### src/rtl/ldl_acc_sched.sv
// Batch scheduler sharing one external y <= y + x accumulator among NREQ requesters:
// clears it, grants len samples round-robin, then offers the sum on a valid/ready port.
module ldl_acc_sched #(
  parameter int WIDTH = 8,
  parameter int NREQ  = 4,
  parameter int LEN_W = 4
) (
  input  logic                  clk,
  input  logic                  rst_n,
  input  logic                  start,
  input  logic [LEN_W-1:0]      len,
  input  logic                  abort,
  input  logic [NREQ-1:0]       req,
  input  logic [NREQ*WIDTH-1:0] x,
  output logic [NREQ-1:0]       gnt,
  output logic                  busy,
  output logic                  acc_clr,
  output logic                  acc_en,
  output logic [WIDTH-1:0]      acc_x,
  input  logic [WIDTH-1:0]      acc_y,
  output logic                  res_valid,
  input  logic                  res_ready,
  output logic [WIDTH-1:0]      res_data
);

  localparam int PTR_W = $clog2(NREQ);

  typedef enum logic [1:0] {IDLE, CLR, RUN, HOLD} state_t;

  state_t           state_q, state_d;
  logic [LEN_W-1:0] rem_q, rem_d;
  logic [PTR_W-1:0] ptr_q, ptr_d;
  logic             sel_found;
  logic [PTR_W-1:0] sel_idx;

  // Round-robin pick: first requester at or after ptr, wrapping.
  always_comb begin
    sel_found = 1'b0;
    sel_idx   = '0;
    for (int k = 0; k < NREQ; k++) begin
      if (!sel_found && req[(int'(ptr_q) + k) % NREQ]) begin
        sel_found = 1'b1;
        sel_idx   = PTR_W'((int'(ptr_q) + k) % NREQ);
      end
    end
  end

  always_comb begin
    state_d   = state_q;
    rem_d     = rem_q;
    ptr_d     = ptr_q;
    gnt       = '0;
    acc_clr   = 1'b0;
    acc_en    = 1'b0;
    acc_x     = '0;
    res_valid = 1'b0;
    res_data  = '0;
    busy      = (state_q != IDLE);

    unique case (state_q)
      IDLE: begin
        if (start) begin
          rem_d   = len;
          state_d = CLR;
        end
      end
      CLR: begin
        acc_clr = 1'b1;
        if (abort)                state_d = IDLE;
        else if (rem_q == '0)     state_d = HOLD;
        else                      state_d = RUN;
      end
      RUN: begin
        if (abort) begin
          state_d = IDLE;
        end else if (sel_found && rem_q != '0) begin
          gnt[sel_idx] = 1'b1;
          acc_en       = 1'b1;
          acc_x        = x[int'(sel_idx)*WIDTH +: WIDTH];
          rem_d        = rem_q - 1'b1;
          ptr_d        = (sel_idx == PTR_W'(NREQ-1)) ? '0 : sel_idx + 1'b1;
          if (rem_q == LEN_W'(1)) state_d = HOLD;
        end
      end
      HOLD: begin
        // HOLD follows the last acc_en by one cycle, so acc_y already holds the full sum.
        res_valid = 1'b1;
        res_data  = acc_y;
        if (abort || res_ready) state_d = IDLE;
      end
      default: state_d = IDLE;
    endcase
  end

  always_ff @(posedge clk or negedge rst_n) begin
    if (!rst_n) begin
      state_q <= IDLE;
      rem_q   <= '0;
      ptr_q   <= '0;
    end else begin
      state_q <= state_d;
      rem_q   <= rem_d;
      ptr_q   <= ptr_d;
    end
  end

endmodule

### config.mk
export PLATFORM = ihp-sg13g2
export DESIGN_NAME = ldl_acc_sched
export DESIGN_NICKNAME = d
export VERILOG_FILES = /design/src/rtl/ldl_acc_sched.sv
export SDC_FILE = /design/constraint.sdc
export NUM_CORES = 1
export LEC_CHECK = 0
export BUFFER_PORTS_ARGS = -buffer_cell sg13g2_buf_2
export CAP_MARGIN = 30
export CORE_AREA = 25 25 88 91
export CTS_CLUSTER_SIZE = 5
export DETAILED_ROUTE_END_ITERATION = 8
export DIE_AREA = 0 0 113 116
export PLACE_DENSITY = 0.79
export SYNTH_ARGS = -nofsm -noshare
export SYNTH_HDL_FRONTEND = slang
export SYNTH_SLANG_ARGS = --single-unit
### constraint.sdc
create_clock -name clk -period 1.7 [get_ports clk]
set_input_delay 0.085 -clock clk [delete_from_list [all_inputs] [get_ports clk]]
set_output_delay 0.085 -clock clk [all_outputs]
set_load 0.01 [all_outputs]
==> run summary <==
Clock Path Buffers -> 2
Worst Skew -> 0.00478 ns
PD cells -> 452 nW/um2
Worst R2R Setup Slack -> 0.56 ns
Max-Cap Viols -> 0
CTS tree -> built
Drt pass-1 iters -> 4
Clock latency on the worst-skew pair -> 0.15 ns
# diodes -> 0
Layout cell share with drive strength beyond 1 -> 45.5%
Final setup violation count -> 0
Crit path buffers/inverters -> 3
Grt total ovfl -> 0
Synth Net Count -> 159
Clock sinks -> 8
Max-fanout violation count -> 0
Top_reg_cell synth -> dfrbpq_1
Post-Syn Area -> 1620 um2
Starting Density -> 40.3%
Sequential element share of the synthesized area -> 24.2%
Port buffer count -> 76
CP required -> 1.62 ns
Gpl congestion -> 0.623
Post-DP HPWL -> 4.95 mm
Cell Chain, Critical Path -> mux2_1, a221oi_1, buf_2, buf_1, mux4_1, and2_1, buf_2
CP dominant cell by count -> buf_2
Synthesis-to-layout area growth -> 42.2%
Crit path time final -> 1.50 ns
Hold slack final -> 0.0755 ns
Ports -> 77
Crit-path max cell delay -> 0.25 ns
Mapped Cells -> 106
Die area -> 13,100 um2
# DRC -> 0
Post-CTS Setup Bufs -> 0
Max VDD drop -> 3.85 mV
Vias -> 1,057
Final hold violation count -> 0
Synth Warn # -> 1
Resize count post-CTS -> 0
Placed cell areas -> 2270 um2
Slew at the pin closest to its max-slew limit -> 0.322 ns
Design area -> 2300 um2
Synth top area cells -> dfrbpq_1, mux4_1, and2_1, a21oi_1, nand2b_1
CTS root buf -> buf_2
Setup tns final -> 0 ns
Yosys reg bits -> 8
Metal4 WL -> 177 um
Largest net degree at the start of global routing -> 9
GRT Util Overall -> 5.73%
Most common cell in the synthesized netlist -> and2_1
Worst slack, placed -> 0.280 ns
Worst path slowest cell -> dfrbpq_1
CP top delay family -> buffers and inverters
Worst rel slew slack -> 87.2%
Placeable Area -> 4010 um2
Metal3 Wirelength -> 2.77 mm
Most instantiated cells after synthesis -> and2_1, a21oi_1, dfrbpq_1, mux4_1, inv_1
Final worst slack -> 0.198 ns
Die Y-Extent -> 116 um
HP Class -> in2reg
Kind of critical path -> reg2out
Final #Nets -> 242
Number of global-route vias before repair -> 1,119
Non-Filler Instances -> 187
Antenna violations before repair -> 0
Routed Metal2 length -> 2.59 mm
Clock-pin slew on the worst setup and hold paths -> 0.05 ns
Post-synthesis cell type with the largest combined area -> dfrbpq_1
H-tree Lvls -> 1
# hold bufs at CTS -> 0
Static leakage -> 123 nW
Via/cell ratio -> 5.65
Synthesized area per cell -> 15.3 um2
Max Clk Rate -> 0.666 GHz
Final Cycle Share -> 88.3%
Post-DR wirelength/cell -> 29.6 um
Die Width -> 113 um
Num CTS Buffers -> 3
Number of distinct library cells after synthesis -> 29
Placed Cells -> 184
RSZ-0062 raised after global routing -> false
Post-synth top area share -> 24.2%
CP endpoint kind -> primary output
Status -> finished, final reports clean
Count of final max-slew check failures -> 0
Tap cells -> 0
Antenna Nets Post-Route -> 0
First-iteration detailed-routing DRC count -> 118
# rows -> 17
Final core utilization -> 57.3%
First-pass GRT wire length -> 8.14 mm
Final Power -> 1.04 mW
Crit path max fanout -> 8
Final WL -> 5.54 mm
Startpoint Class -> flip-flop
CP arrival -> 1.42 ns
==> cell families after synthesis <==
family / count (synthesis) / synth area share [%]
flip-flops: 8 / 24.2
buffers and inverters: 15 / 9.76
multiplexers: 10 / 21.1
AO/OA/AOI/OAI: 25 / 15.6
AND/OR/NAND/NOR: 47 / 28.4
XOR/XNOR: 1 / 0.898
==> sequential cells by signal, summed over array words and instances, names as in the netlist <==
signal   cells
ptr_q        2
state_q      2
rem_q        4
==> report_power, final <==
| group | switching, mW | internal, mW |
|---|---|---|
| sequential | 0.0663 | 0.359 |
| combinational | 0.232 | 0.307 |
| clock | 0.0396 | 0.0349 |
==> worst reg2reg max path, stage delays in order (launching register included) <==
cell,delay (ns)
dfrbpq_1,0.24
nand2b_2,0.18
nor4_2,0.24
buf_1,0.21
nor2_1,0.06
a21oi_1,0.08
==> worst paths after layout <==
path,cells after the start,startpoint,endpoint
setup / recovery,7,ptr_q[1]$_DFFE_PN0P_,acc_x[2]
max in group asynchronous,1,rst_n,rem_q[0]$_DFFE_PN0P_
hold / removal,2,res_ready,state_q[1]$_DFFE_PN0P_
min in group asynchronous,1,rst_n,rem_q[2]$_DFFE_PN0P_
hold reg to reg,1,rem_q[3]$_DFFE_PN0P_,rem_q[3]$_DFFE_PN0P_
setup reg to reg,5,state_q[0]$_DFFE_PN0P_,ptr_q[1]$_DFFE_PN0P_
==> layer usage <==
| layer | global-route usage (%) | share of wire, % | vias to the layer above |
|---|---|---|---|
| Metal2 | 13.2 | 47 | 467 |
| Metal4 | 0 | 3.2 | 2 |
| Metal1 | - | - | 552 |
| Metal3 | 9.97 | 50 | 36 |
| Metal5 | 0 | 0.054 | - |
==> cells in the final DEF, fill, tap and decap left out, drive strengths merged, types with 2 or more instances in the layout <==
cell and instances:
nor2b 2, inv 8, nand2 4, and3 2, nor2 5, buf 88
and2 19, a21oi 14, a21o 3, mux2 2, o21ai 5, a22oi 2
nand2b 7, mux4 8, nor4 4, dfrbpq 8
==> layout make-up <==
type                            instances  area (um2)
Fill cell                             227        1710
Multi-Input combinational cell         83        1070
Timing Repair Buffer                   85         757
Sequential cell                         8         392
Inverter                                8        56.2
Clock buffer                            3        27.2
(Power assumes the default switching activity.)
